This design was run with modified .lib files in place of the original ASAP7 PDK's. Gate delays, capacitances and power were changed (see the excerpt below), so these are not the results of the original ASAP7. The PDK's .lef, .gds and wire RC files are unchanged.

===== config.mk =====
export PLATFORM = asap7
export DESIGN_NAME = uart_rx
export DESIGN_NICKNAME = d
export VERILOG_FILES = /design/src/rtl/uart_rx.sv
export SDC_FILE = /design/constraint.sdc
export NUM_CORES = 1
export LEC_CHECK = 0
export ABC_CLOCK_PERIOD_IN_PS = 295
export BC_NLDM_LIB_FILES = /design/modified/asap7sc7p5t_AO_RVT_FF_nldm_211120.lib /design/modified/asap7sc7p5t_INVBUF_RVT_FF_nldm_220122.lib /design/modified/asap7sc7p5t_OA_RVT_FF_nldm_211120.lib /design/modified/asap7sc7p5t_SIMPLE_RVT_FF_nldm_211120.lib /design/modified/asap7sc7p5t_SEQ_RVT_FF_nldm_220123.lib
export BUFFER_PORTS_ARGS = -buffer_cell BUFx2_ASAP7_75t_R
export CORE_ASPECT_RATIO = 2
export CORE_UTILIZATION = 50
export CORNER = BC
export DETAILED_ROUTE_END_ITERATION = 16
export PLACE_DENSITY = 0.74
export SYNTH_ARGS = -nofsm -noshare
export SYNTH_HDL_FRONTEND = slang
export SYNTH_SLANG_ARGS = --single-unit

===== constraint.sdc =====
# times in ps, capacitances in fF
create_clock -name i_clock -period 295 [get_ports i_clock]
set_input_delay 59 -clock i_clock [delete_from_list [all_inputs] [get_ports i_clock]]
set_output_delay 59 -clock i_clock [all_outputs]
set_load 0.5 [all_outputs]

===== src/rtl/uart_rx.sv =====
// 8N1 UART receiver: oversamples the serial line at CLKS_PER_BIT clocks per bit,
// samples each bit at its midpoint and presents the byte with sticky status flags.
module uart_rx #(
  parameter int CLKS_PER_BIT = 5208
) (
  input  logic       i_clock,
  input  logic       i_reset,
  input  logic       i_rx,
  output logic       o_data_available,
  output logic [7:0] o_data_byte,
  output logic       o_frame_error
);

  localparam int CW = $clog2(CLKS_PER_BIT) + 1;
  localparam logic [CW-1:0] HALF_CNT = CW'((CLKS_PER_BIT - 1) / 2);
  localparam logic [CW-1:0] LAST_CNT = CW'(CLKS_PER_BIT - 1);

  typedef enum logic [1:0] {IDLE, START, DATA, STOP} state_t;

  state_t        state, state_n;
  logic [1:0]    sync;
  logic          rx_s;
  logic [CW-1:0] cnt, cnt_n;
  logic [2:0]    bit_idx, bit_idx_n;
  logic [7:0]    shift, shift_n;
  logic          avail_n, ferr_n;
  logic [7:0]    byte_n;

  assign rx_s = sync[1];

  always_ff @(posedge i_clock) begin
    if (i_reset) begin
      sync             <= 2'b11;
      state            <= IDLE;
      cnt              <= '0;
      bit_idx          <= '0;
      shift            <= '0;
      o_data_available <= 1'b0;
      o_data_byte      <= 8'h00;
      o_frame_error    <= 1'b0;
    end else begin
      sync             <= {sync[0], i_rx};
      state            <= state_n;
      cnt              <= cnt_n;
      bit_idx          <= bit_idx_n;
      shift            <= shift_n;
      o_data_available <= avail_n;
      o_data_byte      <= byte_n;
      o_frame_error    <= ferr_n;
    end
  end

  always_comb begin
    state_n   = state;
    cnt_n     = cnt;
    bit_idx_n = bit_idx;
    shift_n   = shift;
    avail_n   = o_data_available;
    byte_n    = o_data_byte;
    ferr_n    = o_frame_error;
    case (state)
      IDLE: begin
        cnt_n     = '0;
        bit_idx_n = '0;
        if (!rx_s) state_n = START;
      end
      START: begin
        // A line still high at the start-bit midpoint was only a glitch.
        if (cnt == HALF_CNT) begin
          cnt_n = '0;
          if (!rx_s) begin
            state_n   = DATA;
            bit_idx_n = '0;
            avail_n   = 1'b0;
            ferr_n    = 1'b0;
          end else begin
            state_n = IDLE;
          end
        end else begin
          cnt_n = cnt + 1'b1;
        end
      end
      DATA: begin
        if (cnt == LAST_CNT) begin
          cnt_n            = '0;
          shift_n[bit_idx] = rx_s;
          if (bit_idx == 3'd7) begin
            state_n   = STOP;
            bit_idx_n = '0;
          end else begin
            bit_idx_n = bit_idx + 3'd1;
          end
        end else begin
          cnt_n = cnt + 1'b1;
        end
      end
      STOP: begin
        // Re-arming at the stop midpoint lets gapless back-to-back frames through.
        if (cnt == LAST_CNT) begin
          cnt_n   = '0;
          state_n = IDLE;
          if (rx_s) begin
            byte_n  = shift;
            avail_n = 1'b1;
          end else begin
            ferr_n = 1'b1;
          end
        end else begin
          cnt_n = cnt + 1'b1;
        end
      end
      default: state_n = IDLE;
    endcase
  end

endmodule


===== asap7_excerpts/config.mk =====
# From asap7/config.mk (excerpt)
# A value set with ?= is a default, which the design's own settings replace.
export DONT_USE_CELLS          = *x1p*_ASAP7* *xp*_ASAP7*
export DONT_USE_CELLS          += SDF* ICG*
export MIN_ROUTING_LAYER       ?= M2
export MIN_CLK_ROUTING_LAYER   ?= M4
export MAX_ROUTING_LAYER       ?= M7

===== asap7_excerpts/tech.lef =====
# From asap7/lef/asap7_tech_1x_201209.lef (excerpt)
LAYER M1
  TYPE ROUTING ;
  DIRECTION VERTICAL ;
  PITCH 0.036 ;
  WIDTH 0.018 ;
END M1
LAYER M2
  TYPE ROUTING ;
  DIRECTION HORIZONTAL ;
  WIDTH 0.018 ;
  PITCH 0.045 0.036 ;
END M2
LAYER M3
  TYPE ROUTING ;
  DIRECTION VERTICAL ;
  PITCH 0.036 ;
  WIDTH 0.018 ;
END M3
LAYER M4
  TYPE ROUTING ;
  DIRECTION HORIZONTAL ;
  PITCH 0.048 ;
  WIDTH 0.024 ;
END M4
LAYER M5
  TYPE ROUTING ;
  DIRECTION VERTICAL ;
  PITCH 0.048 ;
  WIDTH 0.024 ;
END M5
LAYER M6
  TYPE ROUTING ;
  DIRECTION HORIZONTAL ;
  PITCH 0.064 ;
  WIDTH 0.032 ;
END M6
LAYER M7
  TYPE ROUTING ;
  DIRECTION VERTICAL ;
  PITCH 0.064 ;
  WIDTH 0.032 ;
  TYPE ROUTING ;
  DIRECTION VERTICAL ;
END M7
# From asap7/lef/asap7sc7p5t_28_R_1x_220121a.lef (excerpt)
SITE asap7sc7p5t
  CLASS CORE ;
  SIZE 0.054 BY 0.270 ;
END asap7sc7p5t

===== asap7_excerpts/setRC.tcl =====
# From asap7/setRC.tcl (excerpt)
# kohm/um and fF/um, for estimates until the routed wires are extracted.
set_layer_rc -layer M2 -resistance 4.62311E-02 -capacitance 1.84542E-01
set_layer_rc -layer M3 -resistance 3.63251E-02 -capacitance 1.53955E-01
set_layer_rc -layer M4 -resistance 2.03083E-02 -capacitance 1.89434E-01
set_layer_rc -layer M5 -resistance 1.93005E-02 -capacitance 1.71593E-01
set_layer_rc -layer M6 -resistance 1.18619E-02 -capacitance 1.76146E-01
set_layer_rc -layer M7 -resistance 1.25311E-02 -capacitance 1.47030E-01
set_wire_rc -signal -resistance 3.23151E-02 -capacitance 1.73323E-01
set_wire_rc -clock -resistance 5.13971E-02 -capacitance 1.44549E-01

===== asap7_excerpts/modified/cells.lib =====
/* modified .lib: these are not the original PDK's values */
/* Excerpt of the modified library that the flow read. Cells: for some kinds of gate, the type with
   the most total area after synthesis (run 1). Some cells of the worst setup path after layout (run
   1) are included. Some of that path's arcs have their delay table, with only the index points near
   the path's slews and loads. Further tables are examples, with their first few index points only.
   Units and nominal conditions, the same in each file, are given once. Other cells, attributes and
   tables are omitted. */
/* /design/modified/asap7sc7p5t_AO_RVT_FF_nldm_211120.lib (modified) */
library (asap7sc7p5t_AO_RVT_FF_nldm_211120) {
  delay_model : table_lookup;
  capacitive_load_unit (1,ff);
  leakage_power_unit : "1pW";
  time_unit : "1ps";
  voltage_unit : "1V";
  nom_voltage : 0.77;
  lu_table_template (delay_template_7x7_x1) {
    variable_1 : input_net_transition;
    variable_2 : total_output_net_capacitance;
  }
  cell (AO21x1_ASAP7_75t_R) {
    area : 0.08748;
    leakage_power () {
      value : 164.03;
    }
    pin (Y) {
      direction : output;
      function : "(A1 * A2) + (B)";
      timing () {
        related_pin : "A1";
        timing_sense : positive_unate;
        timing_type : combinational;
        cell_rise (delay_template_7x7_x1) {
          index_1 ("5, 10");
          index_2 ("0.72, 1.44, 2.88");
          values ( \
            "16.2433, 19.2398, 24.607", \
            "17.3998, 20.4013, 25.7614" \
          );
        }
      }
    }
    pin (A1) {
      direction : input;
      capacitance : 0.632408;
    }
    pin (A2) {
      direction : input;
      capacitance : 0.646856;
    }
    pin (B) {
      direction : input;
      capacitance : 0.647152;
    }
  }
}
/* /design/modified/asap7sc7p5t_INVBUF_RVT_FF_nldm_220122.lib (modified) */
library (asap7sc7p5t_INVBUF_RVT_FF_nldm_211120) {
  lu_table_template (delay_template_7x7_x1) {
    variable_1 : input_net_transition;
    variable_2 : total_output_net_capacitance;
  }
  cell (BUFx2_ASAP7_75t_R) {
    area : 0.0729;
    leakage_power () {
      value : 243.54;
    }
    pin (Y) {
      direction : output;
      function : "A";
      timing () {
        related_pin : "A";
        timing_sense : positive_unate;
        timing_type : combinational;
        cell_rise (delay_template_7x7_x1) {
          index_1 ("5, 10");
          index_2 ("1.44, 2.88");
          values ( \
            "21.5594, 25.4449", \
            "24.15, 28.0256" \
          );
        }
      }
    }
    pin (A) {
      direction : input;
      capacitance : 0.617435;
    }
  }
  cell (INVx1_ASAP7_75t_R) {
    area : 0.04374;
    leakage_power () {
      value : 43.0534;
    }
    pin (Y) {
      direction : output;
      function : "!A";
      timing () {
        related_pin : "A";
        timing_sense : negative_unate;
        timing_type : combinational;
        cell_rise (delay_template_7x7_x1) {
          index_1 ("5, 10, 20");
          index_2 ("0.72, 1.44");
          values ( \
            "7.77357, 10.7294", \
            "9.98574, 13.2463", \
            "13.1164, 17.4474" \
          );
        }
      }
    }
    pin (A) {
      direction : input;
      capacitance : 0.608507;
    }
  }
}
/* /design/modified/asap7sc7p5t_OA_RVT_FF_nldm_211120.lib (modified) */
library (asap7sc7p5t_OA_RVT_FF_nldm_211120) {
  lu_table_template (delay_template_7x7_x1) {
    variable_1 : input_net_transition;
    variable_2 : total_output_net_capacitance;
  }
  power_lut_template (power_template_7x7_x1) {
    variable_1 : input_transition_time;
    variable_2 : total_output_net_capacitance;
  }
  cell (OA211x2_ASAP7_75t_R) {
    area : 0.11664;
    pin (Y) {
      direction : output;
      function : "(A1 * B * C) + (A2 * B * C)";
      timing () {
        related_pin : "A1";
        timing_sense : positive_unate;
        timing_type : combinational;
        cell_fall (delay_template_7x7_x1) {
          index_1 ("10, 20, 40");
          index_2 ("1.44, 2.88");
          values ( \
            "44.4258, 49.7414", \
            "48.5209, 53.8044", \
            "56.2981, 61.6839" \
          );
        }
      }
    }
    pin (A1) {
      direction : input;
      capacitance : 0.546578;
    }
    pin (A2) {
      direction : input;
      capacitance : 0.576123;
    }
    pin (B) {
      direction : input;
      capacitance : 0.441387;
    }
    pin (C) {
      direction : input;
      capacitance : 0.451734;
    }
  }
  cell (OA21x2_ASAP7_75t_R) {
    area : 0.10206;
    pin (Y) {
      direction : output;
      function : "(A1 * B) + (A2 * B)";
      timing () {
        related_pin : "A1";
        timing_sense : positive_unate;
        timing_type : combinational;
        cell_fall (delay_template_7x7_x1) {
          index_1 ("20, 40, 80");
          index_2 ("2.88, 5.76");
          values ( \
            "43.1822, 50.954", \
            "49.9396, 57.9566", \
            "60.2323, 68.4893" \
          );
        }
      }
    }
    pin (A1) {
      direction : input;
      capacitance : 0.624541;
    }
    pin (A2) {
      direction : input;
      capacitance : 0.654975;
    }
    pin (B) {
      direction : input;
      capacitance : 0.642684;
    }
  }
  cell (OAI21x1_ASAP7_75t_R) {
    area : 0.11664;
    leakage_power () {
      value : 200.548;
    }
    pin (Y) {
      direction : output;
      function : "(!A1 * !A2) + (!B)";
      internal_power () {
        related_pin : "B";
        when : "(!A1 * A2)";
        rise_power (power_template_7x7_x1) {
          index_1 ("5, 10");
          index_2 ("0.72, 1.44");
          values ( \
            "0.860796, 0.87744", \
            "0.840854, 0.850898" \
          );
        }
      }
    }
    pin (A1) {
      direction : input;
      capacitance : 1.2516;
    }
    pin (A2) {
      direction : input;
      capacitance : 1.08971;
    }
    pin (B) {
      direction : input;
      capacitance : 1.39268;
    }
  }
}
/* /design/modified/asap7sc7p5t_SIMPLE_RVT_FF_nldm_211120.lib (modified) */
library (asap7sc7p5t_SIMPLE_RVT_FF_nldm_250407) {
  lu_table_template (delay_template_7x7) {
    variable_1 : input_net_transition;
    variable_2 : total_output_net_capacitance;
  }
  power_lut_template (power_template_7x7) {
    variable_1 : input_transition_time;
    variable_2 : total_output_net_capacitance;
  }
  cell (AND3x1_ASAP7_75t_R) {
    area : 0.08748;
    cell_leakage_power : 167.654;
    leakage_power () {
      value : 167.654;
    }
    pin (Y) {
      direction : output;
      function : "(A * B * C)";
      timing () {
        related_pin : "A";
        timing_sense : positive_unate;
        timing_type : combinational;
        cell_rise (delay_template_7x7) {
          index_1 ("5, 10, 20");
          index_2 ("0.72, 1.44, 2.88");
          values ( \
            "19.7223, 22.9277, 28.4011", \
            "21.2946, 24.4822, 29.9471", \
            "24.4113, 27.6156, 33.0977" \
          );
        }
      }
    }
    pin (A) {
      direction : input;
      capacitance : 0.516124;
    }
    pin (B) {
      direction : input;
      capacitance : 0.483833;
    }
    pin (C) {
      direction : input;
      capacitance : 0.509879;
    }
  }
  cell (NAND2x1_ASAP7_75t_R) {
    area : 0.08748;
    cell_leakage_power : 147.506;
    leakage_power () {
      value : 147.506;
    }
    pin (Y) {
      direction : output;
      function : "(!A) + (!B)";
      timing () {
        related_pin : "A";
        timing_sense : negative_unate;
        timing_type : combinational;
        cell_rise (delay_template_7x7) {
          index_1 ("5, 10");
          index_2 ("0.72, 1.44, 2.88");
          values ( \
            "8.53043, 10.7329, 15.0142", \
            "10.3334, 12.549, 16.8595" \
          );
        }
      }
      internal_power () {
        related_pin : "B";
        rise_power (power_template_7x7) {
          index_1 ("5, 10, 20");
          index_2 ("0.72, 1.44");
          values ( \
            "0.440286, 0.481375", \
            "0.401567, 0.437216", \
            "0.387879, 0.409205" \
          );
        }
      }
    }
    pin (A) {
      direction : input;
      capacitance : 0.809235;
    }
    pin (B) {
      direction : input;
      capacitance : 0.810412;
    }
  }
  cell (NOR2x1_ASAP7_75t_R) {
    area : 0.08748;
    cell_leakage_power : 107.343;
    leakage_power () {
      value : 107.343;
    }
    pin (Y) {
      direction : output;
      function : "(!A * !B)";
      timing () {
        related_pin : "A";
        timing_sense : negative_unate;
        timing_type : combinational;
        cell_rise (delay_template_7x7) {
          index_1 ("5, 10");
          index_2 ("0.72, 1.44, 2.88");
          values ( \
            "9.40427, 12.0226, 17.1436", \
            "11.0935, 13.7954, 18.942" \
          );
        }
      }
    }
    pin (A) {
      direction : input;
      capacitance : 1.14391;
    }
    pin (B) {
      direction : input;
      capacitance : 1.1594;
    }
  }
  cell (OR3x1_ASAP7_75t_R) {
    area : 0.08748;
    cell_leakage_power : 147.798;
    leakage_power () {
      value : 147.798;
    }
    pin (Y) {
      direction : output;
      function : "(A) + (B) + (C)";
    }
    pin (A) {
      direction : input;
      capacitance : 0.490271;
    }
    pin (B) {
      direction : input;
      capacitance : 0.45989;
    }
    pin (C) {
      direction : input;
      capacitance : 0.484701;
    }
  }
  cell (OR3x4_ASAP7_75t_R) {
    area : 0.13122;
    pin (Y) {
      direction : output;
      function : "(A) + (B) + (C)";
      timing () {
        related_pin : "B";
        timing_sense : positive_unate;
        timing_type : combinational;
        cell_fall (delay_template_7x7) {
          index_1 ("20, 40");
          index_2 ("2.88, 5.76, 11.52");
          values ( \
            "48.0693, 52.468, 59.5422", \
            "54.1337, 58.5202, 65.5749" \
          );
        }
      }
    }
    pin (A) {
      direction : input;
      capacitance : 0.490835;
    }
    pin (B) {
      direction : input;
      capacitance : 0.459983;
    }
    pin (C) {
      direction : input;
      capacitance : 0.481706;
    }
  }
  cell (OR4x1_ASAP7_75t_R) {
    area : 0.10206;
    pin (Y) {
      direction : output;
      function : "(A) + (B) + (C) + (D)";
      timing () {
        related_pin : "A";
        timing_sense : positive_unate;
        timing_type : combinational;
        cell_fall (delay_template_7x7) {
          index_1 ("20, 40");
          index_2 ("0.72, 1.44");
          values ( \
            "33.0899, 36.8142", \
            "39.4306, 43.2861" \
          );
        }
      }
    }
    pin (A) {
      direction : input;
      capacitance : 0.492698;
    }
    pin (B) {
      direction : input;
      capacitance : 0.460234;
    }
    pin (C) {
      direction : input;
      capacitance : 0.459251;
    }
    pin (D) {
      direction : input;
      capacitance : 0.472832;
    }
  }
  cell (OR4x2_ASAP7_75t_R) {
    area : 0.11664;
    pin (Y) {
      direction : output;
      function : "(A) + (B) + (C) + (D)";
      timing () {
        related_pin : "B";
        timing_sense : positive_unate;
        timing_type : combinational;
        cell_fall (delay_template_7x7) {
          index_1 ("5, 10, 20, 40");
          index_2 ("1.44, 2.88, 5.76");
          values ( \
            "38.8332, 43.0959, 49.9196", \
            "40.0737, 44.3338, 51.1541", \
            "42.8264, 47.0776, 53.8959", \
            "48.5902, 52.8575, 59.6584" \
          );
        }
      }
    }
    pin (A) {
      direction : input;
      capacitance : 0.492715;
    }
    pin (B) {
      direction : input;
      capacitance : 0.460477;
    }
    pin (C) {
      direction : input;
      capacitance : 0.458762;
    }
    pin (D) {
      direction : input;
      capacitance : 0.472286;
    }
  }
  cell (XOR2x2_ASAP7_75t_R) {
    area : 0.16038;
    cell_leakage_power : 258.661;
    leakage_power () {
      value : 258.661;
    }
    pin (Y) {
      direction : output;
      function : "(A * !B) + (!A * B)";
      timing () {
        related_pin : "A";
        timing_sense : non_unate;
        timing_type : combinational;
        cell_rise (delay_template_7x7) {
          index_1 ("5, 10, 20");
          index_2 ("1.44, 2.88");
          values ( \
            "24.4097, 27.1416", \
            "25.9603, 28.6965", \
            "28.6569, 31.3954" \
          );
        }
      }
    }
    pin (A) {
      direction : input;
      capacitance : 0.746869;
    }
    pin (B) {
      direction : input;
      capacitance : 0.811305;
    }
  }
}
/* /design/modified/asap7sc7p5t_SEQ_RVT_FF_nldm_220123.lib (modified) */
library (asap7sc7p5t_SEQ_RVT_FF_nldm_220123) {
  lu_table_template (delay_template_7x7) {
    variable_1 : input_net_transition;
    variable_2 : total_output_net_capacitance;
  }
  power_lut_template (passive_power_template_7x1) {
    variable_1 : input_transition_time;
  }
  cell (DFFHQNx1_ASAP7_75t_R) {
    area : 0.2916;
    leakage_power () {
      value : 334.55;
    }
    pin (QN) {
      direction : output;
      function : "IQN";
      timing () {
        related_pin : "CLK";
        timing_sense : non_unate;
        timing_type : rising_edge;
        cell_fall (delay_template_7x7) {
          index_1 ("20, 40");
          index_2 ("1.44, 2.88");
          values ( \
            "62.852, 71.9137", \
            "69.0083, 78.0679" \
          );
        }
      }
    }
    pin (CLK) {
      direction : input;
      capacitance : 0.396728;
      internal_power () {
        when : "(!D * !QN)";
        fall_power (passive_power_template_7x1) {
          index_1 ("5, 10, 20");
          values ( \
            "1.34309, 1.33224, 1.3226" \
          );
        }
      }
    }
    pin (D) {
      direction : input;
      capacitance : 0.472226;
    }
    ff (IQN,IQNN) {
      clocked_on : "CLK";
      next_state : "!D";
    }
  }
}

(results with the modified .lib)
Word-level counts from Yosys, hierarchy flattened --
Cells that the tools add are included.
Storage, ports and cells: flip-flop bits (word level) 39, output and inout bits 10, word-level logic and storage cells 63
Operators by class: add/sub/neg operators 2, $lt $le $gt $ge 2, equality and inequality tests 14, multiplexer cells 26, reduce and logical (&&, ||, !) cells 11
Operators with widths (count):
- 14-bit one-hot mux with 3 select lines | 1
- 14-bit two-way mux | 2
- 2-bit != test, second input constant | 8
- 5-bit AND reduction | 3
- 14-bit by 1-bit adder with 14-bit output, second input constant | 1
- 14-bit by 12-bit == test with 1-bit output, second input constant | 1
- 14-bit by 13-bit == test with 1-bit output, second input constant | 1
- 2-bit two-way mux | 6
- 3-bit two-way mux | 4
- 3-bit one-hot mux with 3 select lines | 1
- 8-bit bitwise mux | 1
- 2-bit one-hot mux with 4 select lines | 1
- 1-bit two-way mux | 7
- 2-bit == test, second input constant | 2
- 3-bit by 4-bit less-than comparator with 1-bit output, second input constant | 1
- 1-bit one-hot mux with 2 select lines | 2
- 4-bit AND reduction | 1
- 3-bit by 1-bit adder with 3-bit output, second input constant | 1
- 1-bit demux with 3-bit select | 1
- 3-bit == test, second input constant | 1
- 3-bit by 1-bit greater-or-equal comparator with 1-bit output, second input constant | 1
- 3-bit AND reduction | 1
- 3-bit nonzero test | 1
- 2-bit by 1-bit == test with 1-bit output, second input constant | 1
- other kinds (5) | 5

Longest topological paths before layout --
Gate-level depths: netlist (run 1).
depth in word-level cells 5, mapped depth 8, gate-level depth less buffers 5

Least setup slack after synthesis (run 1) --
Ideal clock, no wire load.
path kind flip-flop to flip-flop, from register cnt[0], to register cnt[0], setup time 14.0 ps, arrival time 320.5 ps, slack -39.5 ps, stages on the path, launching flop included 7, path buffers 1, cell sequence DFFHQNx1 -> OR4x1 -> OR4x2 -> OA21x2 -> OA21x2 -> BUFx6f -> AND2x2
Between the ends: longest elaborated chain between the ends 3, elaborated cells between the ends (all ways) 6
Ends and longest elaborated chain:
- start, declared | line 23 | logic [CW-1:0] cnt, cnt_n;
- start signal, assigned | line 44 | cnt <= cnt_n;
- 14-bit by 1-bit adder with 14-bit output (tied with other cells) | line 80, 94, 109
- 14-bit two-way mux, on equally long branches | line 69, 84, 99
- 14-bit one-hot mux with 3 select lines * | line 61 | case (state)
Mark *: on every way between the ends. The rest lies on a longest branch, timed or not. A chain may end at the register's enable or synchronous reset.

Worst setup path after layout (run 1) --
from register cnt[1], to register o_data_available
Between the ends: longest elaborated chain between the ends 3, elaborated cells between the ends (all ways) 5
Ends and longest elaborated chain:
- 14-bit by 13-bit == test with 1-bit output / 14-bit by 12-bit == test with 1-bit output (equally long branches) | line 99, 69
- 2-bit != test (no line)
- 5-bit AND reduction (no line) *
- end signal, assigned | line 47 | o_data_available <= avail_n;
- end, declared | line 9 | output logic o_data_available,
Marks and branches as above.

Cells and area after synthesis (run 1), for the excerpt's cell types --
Cells by type:
- DFFHQNx1 | count 39, total area 11.372 um^2
- OAI21x1 | count 16, total area 1.866 um^2
- NAND2x1 | count 21, total area 1.837 um^2
- AND3x1 | count 17, total area 1.487 um^2
- OA211x2 | count 11, total area 1.283 um^2
- INVx1 | count 28, total area 1.225 um^2
- OR3x1 | count 13, total area 1.137 um^2
- OR4x1 | count 8, total area 0.816 um^2
- BUFx2 | count 7, total area 0.510 um^2
- XOR2x2 | count 3, total area 0.481 um^2
- OR4x2 | count 4, total area 0.467 um^2
- OA21x2 | count 3, total area 0.306 um^2
- AO21x1 | count 3, total area 0.262 um^2
- OR3x4 | count 2, total area 0.262 um^2
- NOR2x1 | count 2, total area 0.175 um^2
- types not in the excerpt (14) | count 34, total area 3.878 um^2
- all cells | count 211, total area 27.367 um^2

Worst setup path after layout (run 1), arc by arc --
Extracted parasitics: loads include the wires, and delays are computed at the effective capacitance, not at the whole load.
Start of the path: path kind flip-flop to flip-flop, clock arrival at the launching flip-flop 64.7 ps
Arcs:
- DFFHQNx1 | arc CLK->QN, edges rise->fall, input wire delay 0.0 ps, input slew 32.2 ps, load capacitance 2.84 fF, arc delay 75.3 ps
- OR4x1 | arc A->Y, edges fall->fall, input wire delay 0.1 ps, input slew 38.9 ps, load capacitance 1.11 fF, arc delay 41.1 ps
- OR4x2 | arc B->Y, edges fall->fall, input wire delay 0.1 ps, input slew 16.1 ps, load capacitance 4.36 fF, arc delay 49.3 ps
- OA21x2 | arc A1->Y, edges fall->fall, input wire delay 0.3 ps, input slew 27.0 ps, load capacitance 3.31 fF, arc delay 46.5 ps
- OR3x4 | arc B->Y, edges fall->fall, input wire delay 0.6 ps, input slew 26.7 ps, load capacitance 1.43 fF, arc delay 47.9 ps
- OA211x2 | arc A1->Y, edges fall->fall, input wire delay 0.1 ps, input slew 15.7 ps, load capacitance 0.59 fF, arc delay 43.6 ps
End of the path: arrival time 369.7 ps, data required time 358.9 ps, slack -10.8 ps

(results with the modified .lib)
==> impl_metrics.json, run 1 <==
{
  "outcome": "complete, but fails checks",
  "violations": "setup timing",
  "min_path_cells": 2,
  "p_int_uw": 403,
  "grt_usage_pct": 6.98,
  "slew_headroom_pct": 79.9,
  "antenna_left": 0,
  "worst_hold_slack_ps": 7.39,
  "worst-path-buf-inv": 0,
  "final_common_cell": "DFFHQNx1",
  "crit_type": "reg -> reg",
  "port_buffers": 12,
  "cp.arrival_ps": 370,
  "cp_cell_sequence": "OR4x1, OR4x2, OA21x2, OR3x4, OA211x2",
  "hold_path_end": "sync[0]",
  "cts.htree.levels": 2,
  "routed_wl_um": 469,
  "initial_utilization_pct": 51.5,
  "synth_area_per_cell_um2": 0.130,
  "min_from": "i_rx",
  "reg2reg_slack_ps": -11,
  "r2r-end": "o_data_available",
  "overflow": 0,
  "min_period_over_period_pct": 104,
  "grt_max_degree": 21,
  "final_cell_mix": "DFFHQNx1 (39), INVx1 (29), BUFx3 (29)",
  "cp_top_family": "simple AND/OR/NAND/NOR gates",
  "cts_sinks": 39,
  "rsz0062_at_grt": "yes",
  "clock_latency_ps": 66,
  "slew_violations": 0,
  "fin_util_pct": 62.0,
  "remaining_drc_errors": 0,
  "dieArea_um2": 90.1,
  "synthCells": 211,
  "grt_pass1_wl_um": 798,
  "grt_pass1_vias": 1878,
  "final_net_count": 255,
  "period_minus_slack_ps": 306,
  "path_max_fanout": 6,
  "setup_violations": 17,
  "ctsRootBufferMaster": "BUFx2",
  "ys_warn_count": 1,
  "netlist-cell-type-count": 29,
  "critical-path-slowest-cell": "DFFHQNx1",
  "p_clk_share_pct": 17.3,
  "cts_buffers": 5,
  "dp_hpwl_um": 347,
  "cp-end-kind": "flip-flop",
  "ys_seq_area_share_pct": 41.6,
  "yosys_register_bits": 39,
  "r2r-start": "cnt[1]",
  "worst_slack_ps": -10.8,
  "row_count": 38,
  "viasPerCell": 5.89,
  "hp-class": "in -> reg",
  "start_kind": "flip-flop",
  "critPathMaxStageDelay_ps": 75,
  "gp_congestion": 0.519,
  "dieHeight_um": 12.5,
  "ir_drop_uv": 5180,
  "dr.pass1.iters": 3,
  "routedWlPerCell_um": 1.43,
  "drt-initial-drc-count": 58,
  "synth_fp_nets": 214,
  "cap_violations": 0,
  "die_x_um": 7.23,
  "clockBufferDepth": 2,
  "p_sw_share_pct": 12.7,
  "vias": 1926,
  "finalHoldViolations": 0,
  "worst_slew_pin_slew_ps": 64.2,
  "n_antenna_cell": 0,
  "p_seq_share_pct": 79.3,
  "syn-cell-area_um2": 27.4,
  "p_sw_uw": 58.7,
  "rr_worst_depth": 5,
  "cp.required_ps": 359,
  "cts_tree": "built",
  "powerDensity_nw_per_um2": 14000,
  "fin_total_pwr_uw": 462,
  "skew_ps": 4.69,
  "place_ws_ps": -24.5,
  "core_um2": 53.2,
  "path_clk_slew_ps": 35,
  "combinationalPowerShare_pct": 3.4,
  "area_growth_pct": 20.5,
  "fmax_ghz": 3.27,
  "io-pin-count": 13,
  "tns_ps": -76.7,
  "drive_above_1_share_pct": 37.5,
  "p_leak_nw": 52.8
}
-- kinds of logic after synthesis --
group	share of synthesized area, %
compound gates	15.2
xor+xnor	2.34
buf+inv	7.51
flops	41.6
simple gates	33.4
-- stage by stage --
step | std cells | instance area, µm²
after floorplan | 211 | 27.6
after global placement | 317 | 32.1
after detailed placement | 317 | 32.1
after CTS | 326 | 32.9
after global routing | 327 | 33.0
final | 327 | 33.0
-- power groups by stage --
stage	clock (mW)	combinational (mW)	sequential (mW)
floorplan	0	0.0114	0.381
global placement	0	0.0144	0.381
detailed placement	0	0.0145	0.381
CTS	0.0817	0.0151	0.367
global route	0.0862	0.0161	0.367
finish	0.0800	0.0155	0.367
-- registers in the layout (all words and copies together), names as in the netlist --
register,count
sync,2
bit_idx,3
cnt,14
state,2
o_frame_error,1
shift,8
o_data_byte,8
o_data_available,1
-- worst register-to-register path, stage by stage (launching register included) --
cell and delay [ps]:
DFFHQNx1 75, OR4x1 41, OR4x2 49, OA21x2 47, OR3x4 48, OA211x2 44
-- layer usage --
layer | vias to the layer above | track usage (%) | wire length (µm)
M1 | 809 | - | -
M2 | 1054 | 11.4 | 148
M3 | 47 | 17.1 | 286
M4 | 16 | 2.04 | 20
M5 | 0 | 2.70 | 14
M6 | 0 | 0 | 0
M7 | - | 0 | 0
-- how the worst max path moves through the flow --
| stage | from | endpoint | slack [ps] | cells after the start |
|---|---|---|---|---|
| after floorplan | cnt[0] | cnt[0] | -31 | 6 |
| after global placement | cnt[1] | o_data_byte[5] | -22 | 4 |
| after detailed placement | cnt[1] | o_data_byte[4] | -25 | 4 |
| after CTS | cnt[1] | o_data_available | -11 | 5 |
| after global routing | cnt[1] | o_data_available | -21 | 5 |
| final | cnt[1] | o_data_available | -11 | 5 |
-- timing repair --
item	in CTS	in global routing
hold buffers	0	0
setup buffers	1	1
endpoints found under the setup margin	32	30
cloned	2	0
pin swaps	8	8
gates resized for setup	3	0
-- cells in the mapped netlist (all sizes together) --
cell type  count  area, µm²
DFFHQN        39       11.4
INV           28       1.22
NAND2         21       1.84
AND3          17       1.49
OAI21         16       1.87
OR3           16       1.50
OR4           12       1.28
OA211         11       1.28
BUF           10      0.831
OR2            9      0.787
AND2           8      0.933
OR5            4      0.467
AND5           3      0.350
AO21           3      0.262
OA21           3      0.306
XOR2           3      0.481
NOR2           2      0.175
AO32           1      0.117
AOI21          1      0.117
AOI221         1      0.204
NAND3          1      0.160
NOR3           1      0.160
XNOR2          1      0.160
-- area by class of cell --
class                   count  area [µm²]
fillers                   302        20.2
multi-input cells         136        14.2
flip-flops and latches     39        11.4
repair buffers             42        3.56
well taps                  76        2.22
inverters                  28        1.22
clock buffers               5       0.365
clock inverters             1      0.0437
(Power assumes the default switching activity.)
==> inputs of run 2 (changes only) <==
Settings changed: PLACE_DENSITY 0.74 to not set, PLACE_DENSITY_LB_ADDON set to 0.25.
(results with the modified .lib)
==> run 2 against run 1 <==
Compared with the run above: the flow still finishes with violations (setup timing); first-iteration DRC count shrank 43%; global-route usage shrank 0.15 points; power grew 1.1%; non-clock buffer count grew 1; sequential power is essentially flat; count of clock-buffer cells in the layout is the same; die area is the same; cell area grew 1.1%; critical path depth grew 1; setup slack lost 2.9 ps; combinational power shrank 3%.
==> impl_metrics.json, run 2 (synthesized netlist as in run 1, its figures left out) <==
{
  "outcome": "complete, but fails checks",
  "violations": "setup timing",
  "clockBufferDepth": 2,
  "rsz0062_at_grt": "yes",
  "fin_total_pwr_uw": 467,
  "io-pin-count": 13,
  "cts_buffers": 5,
  "dp.cells": 316,
  "cts_tree": "built",
  "remaining_drc_errors": 0,
  "worst_slack_ps": -13.7,
  "min_from": "i_rx",
  "finalHoldViolations": 0,
  "cp.arrival_ps": 363,
  "path_max_fanout": 4,
  "largest_reg_flops": 14,
  "viasPerCell": 5.68,
  "dieHeight_um": 12.5,
  "cap_violations": 0,
  "cts_sinks": 39,
  "final_cell_mix": "DFFHQNx1 (38), INVx1 (30), BUFx3 (29)",
  "overflow": 0,
  "grt_pass1_wl_um": 779,
  "dieArea_um2": 90.1,
  "crit_type": "reg -> reg",
  "dr.pass1.iters": 3,
  "setup_violations": 3,
  "dp_hpwl_um": 348,
  "vias": 1881,
  "final_net_count": 257,
  "grt_max_degree": 22,
  "cp-startpoint": "cnt[4]",
  "slew_headroom_pct": 80.6,
  "row_count": 38,
  "skew_ps": 4.22,
  "n_antenna_cell": 0,
  "cts.htree.levels": 2,
  "largest_register": "cnt",
  "powerDensity_nw_per_um2": 14000,
  "hp-class": "in -> reg",
  "grt_usage_pct": 6.83,
  "finalNonFillerCells": 331,
  "core_um2": 53.2,
  "worst_hold_slack_ps": 7.09,
  "area_growth_pct": 21.7,
  "grt_pass1_vias": 1866,
  "routedWlPerCell_um": 1.43,
  "nFillCells": 305,
  "slew_violations": 0,
  "placed_area_um2": 32.0,
  "drive_above_1_share_pct": 38.0,
  "clock_latency_ps": 67,
  "drt-initial-drc-count": 33,
  "worst_slew_pin_slew_ps": 62.1,
  "ir_drop_uv": 8930,
  "p_leak_nw": 53.9,
  "ctsRootBufferMaster": "BUFx2",
  "antenna_left": 0,
  "postLayoutCellArea_um2": 33.3,
  "port_buffers": 12,
  "min_period_over_period_pct": 105,
  "initial_utilization_pct": 51.5,
  "path_clk_slew_ps": 35,
  "cp.required_ps": 349,
  "final_common_cell": "DFFHQNx1",
  "r2r-start": "cnt[4]",
  "tns_ps": -35.0,
  "die_x_um": 7.23,
  "period_minus_slack_ps": 309,
  "gp_congestion": 0.531,
  "cp-end-kind": "flip-flop",
  "reg_top3": "cnt: 14 flops, o_data_byte: 8 flops, shift: 8 flops",
  "fmax_ghz": 3.24,
  "routed_wl_um": 473,
  "start_kind": "flip-flop"
}
run 2: cell types whose count changed in the layout (fill, tap and decap cells not counted), sizes merged:
cell	previous run	this run
INV	29	31
BUF	47	48
OR3	16	17
run 2: metal layers:
| metal | vias up | global-route usage, % | routed length (µm) |
|---|---|---|---|
| M4 | 13 | 2.18 | 23 |
| M1 | 817 | - | - |
| M3 | 58 | 17.4 | 290 |
| M6 | 0 | 0 | 0 |
| M7 | - | 0 | 0 |
| M2 | 993 | 10.4 | 147 |
| M5 | 0 | 2.38 | 12 |
run 2: through the flow:
stage               util [%]  setup WS, ps
finish                  62.6         -13.7
global route            62.6         -20.8
CTS                     62.1         -13.7
detailed placement      60.3         -19.2
global placement        60.3         -19.6
floorplan                  -         -31.0
run 2: final timing paths:
path / cells after the start / slack [ps] / endpoint
hold reg to reg: 1 / 47 / sync[1]
setup reg to reg: 6 / -14 / cnt[13]
setup / recovery: 6 / -14 / cnt[13]
hold / removal: 2 / 7 / sync[0]
run 2: area by class of cell:
type / instances / area (µm²) / area share (%)
clock buffers: 5 / 0.365 / 1.09
clock inverters: 3 / 0.146 / 0.438
well taps: 76 / 2.22 / 6.65
inverters: 28 / 1.22 / 3.68
multi-input cells: 137 / 14.3 / 42.8
repair buffers: 43 / 3.70 / 11.1
flip-flops and latches: 39 / 11.4 / 34.2
run 2: critical path, stage by stage, from the launching register on:
cell      delay (ps)
DFFHQNx1          69
BUFx3             34
OR5x1             46
OR5x1             52
OR4x1             48
OAI21x1           22
AND3x1            24
run 2: what timing repair did:
item                                    CTS  global route
pin swaps                                 7            11
setup buffers                             2             2
cloned                                    2             1
hold buffers                              0             0
gates resized for setup                   4             1
endpoints found under the setup margin   27            23
run 2: power breakdown:
group          leakage (nW)  total [mW]  switching, mW  internal, mW
combinational          39.0      0.0151        0.00675       0.00836
clock                 0.695      0.0852         0.0541        0.0310
sequential             14.3       0.367       0.000653         0.366
total                  53.9       0.467         0.0615         0.405
==> inputs of run 3 (changes only) <==
Settings changed: SETUP_SLACK_MARGIN set to 15.0, SLEW_MARGIN set to 0.
(results with the modified .lib)
==> run 3 against run 2 <==
Compared with the run above: the run still ends with setup timing unresolved; maximum frequency increased by 1.1%; via count rose by 5.3%; global-route usage grew 0.13 points; power up 3.6%; utilization up 0.30 points; sequential power barely moved; worst hold slack got worse by 1.1 ps; count of clock-buffer cells in the layout increased by 1; first-iteration DRC count increased by 30%; largest power group unchanged; highest routed layer unchanged.
==> impl_metrics.json, run 3 (synthesized netlist as in run 1, its figures left out) <==
{
  "outcome": "complete, but fails checks",
  "violations": "setup timing",
  "remaining_drc_errors": 0,
  "largest_reg_flops": 14,
  "fmax_ghz": 3.27,
  "gp_congestion": 0.530,
  "grt_usage_pct": 6.96,
  "clock_latency_ps": 68,
  "initial_utilization_pct": 51.5,
  "vias": 1980,
  "cts_buffers": 5,
  "ctsRootBufferMaster": "BUFx2",
  "final_net_count": 259,
  "grt_max_degree": 22,
  "powerDensity_nw_per_um2": 14400,
  "hold_path_end": "sync[0]",
  "overflow": 0,
  "final_common_cell": "DFFHQNx1",
  "cp.arrival_ps": 371,
  "cts.htree.levels": 2,
  "slew_violations": 0,
  "grt_pass1_vias": 1846,
  "reg2reg_slack_ps": -10,
  "setup_violations": 7,
  "die_x_um": 7.23,
  "wl_m4_um": 26,
  "period_minus_slack_ps": 305,
  "dieArea_um2": 90.1,
  "postLayoutCellArea_um2": 33.5,
  "holdBufCountCts": 0,
  "r2r-start": "cnt[0]",
  "path_clk_slew_ps": 38,
  "antenna_left": 0,
  "row_count": 38,
  "r2r-end": "o_data_available",
  "routed_wl_um": 499,
  "path_max_fanout": 8,
  "area_growth_pct": 22.3,
  "final_cell_mix": "DFFHQNx1 (39), BUFx3 (33), INVx1 (28)",
  "routedWlPerCell_um": 1.50,
  "viasPerCell": 5.95,
  "cp.required_ps": 361,
  "ir_drop_uv": 6020,
  "clockBufferDepth": 2,
  "min_from": "i_rx",
  "cts_tree": "built",
  "cp-end-kind": "flip-flop",
  "start_kind": "flip-flop",
  "m2_length_um": 146,
  "port_buffers": 12,
  "grt_pass1_wl_um": 783,
  "largest_register": "cnt",
  "p_leak_nw": 54.5,
  "slew_headroom_pct": 78.8,
  "drive_above_1_share_pct": 39.3,
  "drt-initial-drc-count": 43,
  "rr_worst_depth": 5,
  "min_path_cells": 2,
  "io-pin-count": 13,
  "crit_type": "reg -> reg",
  "dr.pass1.iters": 2,
  "finalHoldViolations": 0,
  "wl_m3_um": 310,
  "finalNonFillerCells": 333,
  "dp_hpwl_um": 358,
  "n_antenna_cell": 0,
  "placed_area_um2": 31.6,
  "worst_slack_ps": -10.4,
  "rsz0062_at_grt": "yes",
  "core_um2": 53.2,
  "reg_top3": "cnt: 14 flops, o_data_byte: 8 flops, shift: 8 flops",
  "worst_slew_pin_slew_ps": 67.8,
  "dp.cells": 312,
  "dieHeight_um": 12.5,
  "cts_sinks": 39,
  "skew_ps": 4.63,
  "cap_violations": 0,
  "hp-class": "in -> reg",
  "min_period_over_period_pct": 104
}
==> run 3: power by group <==
group / internal [mW] / leakage, nW / total, mW / switching (mW)
clock network: 0.0440 / 0.990 / 0.102 / 0.0575
logic: 0.00827 / 39.3 / 0.0153 / 0.00700
registers: 0.366 / 14.2 / 0.367 / 0.000544
==> run 3: layer usage <==
metal  up-vias  global-route usage (%)  share of wire, %
M3          72                    17.8                62
M1         821                       -                 -
M7           -                       0                 0
M4          14                    2.04               5.2
M2        1073                    10.1                29
M5           0                    2.97               3.2
M6           0                       0                 0
==> run 3: worst max-delay path by stage <==
stage,slack [ps],to,depth (start not counted),from
2_1_floorplan,-30,cnt[0],6,cnt[0]
3_3_place_gp,-20,o_data_byte[5],4,cnt[0]
3_5_place_dp,-20,o_data_byte[4],4,cnt[0]
4_1_cts,-16,cnt[13],6,cnt[4]
5_1_grt,-15,cnt[13],6,cnt[4]
6_report,-10,o_data_available,5,cnt[0]
==> run 3: through the flow <==
step	TNS (ps)	hold WS (ps)	setup slack, ps	total power, mW	utilization, %
after floorplan	-474	43.5	-30.4	0.393	-
after global placement	-303	43.6	-20.4	0.395	59.5
after detailed placement	-335	44.3	-20.4	0.395	59.5
after CTS	-34.3	4.02	-15.8	0.484	62.6
after global routing	-83.6	1.36	-15.5	0.490	62.9
final	-31.2	6.00	-10.4	0.484	62.9
==> run 3: repair_timing <==
item	in CTS	in global routing
endpoints found under the setup margin	37	37
pin swaps	11	14
setup buffers	9	1
gates cloned	2	1
resized for setup	3	1
==> run 3: area by class of cell <==
| class | count | area, µm² |
|---|---|---|
| Fill cell | 320 | 19.7 |
| Multi-Input combinational cell | 137 | 14.3 |
| Sequential cell | 39 | 11.4 |
| Timing Repair Buffer | 45 | 3.76 |
| Tap cell | 76 | 2.22 |
| Inverter | 28 | 1.22 |
| Clock buffer | 6 | 0.481 |
| Clock inverter | 2 | 0.131 |
==> run 3: worst max-delay path, cell delays in order (launching register included) <==
cell	delay, ps
DFFHQNx1	71
OR4x1	40
OR4x2	53
OA21x2	48
OR3x4	47
OA211x2	43
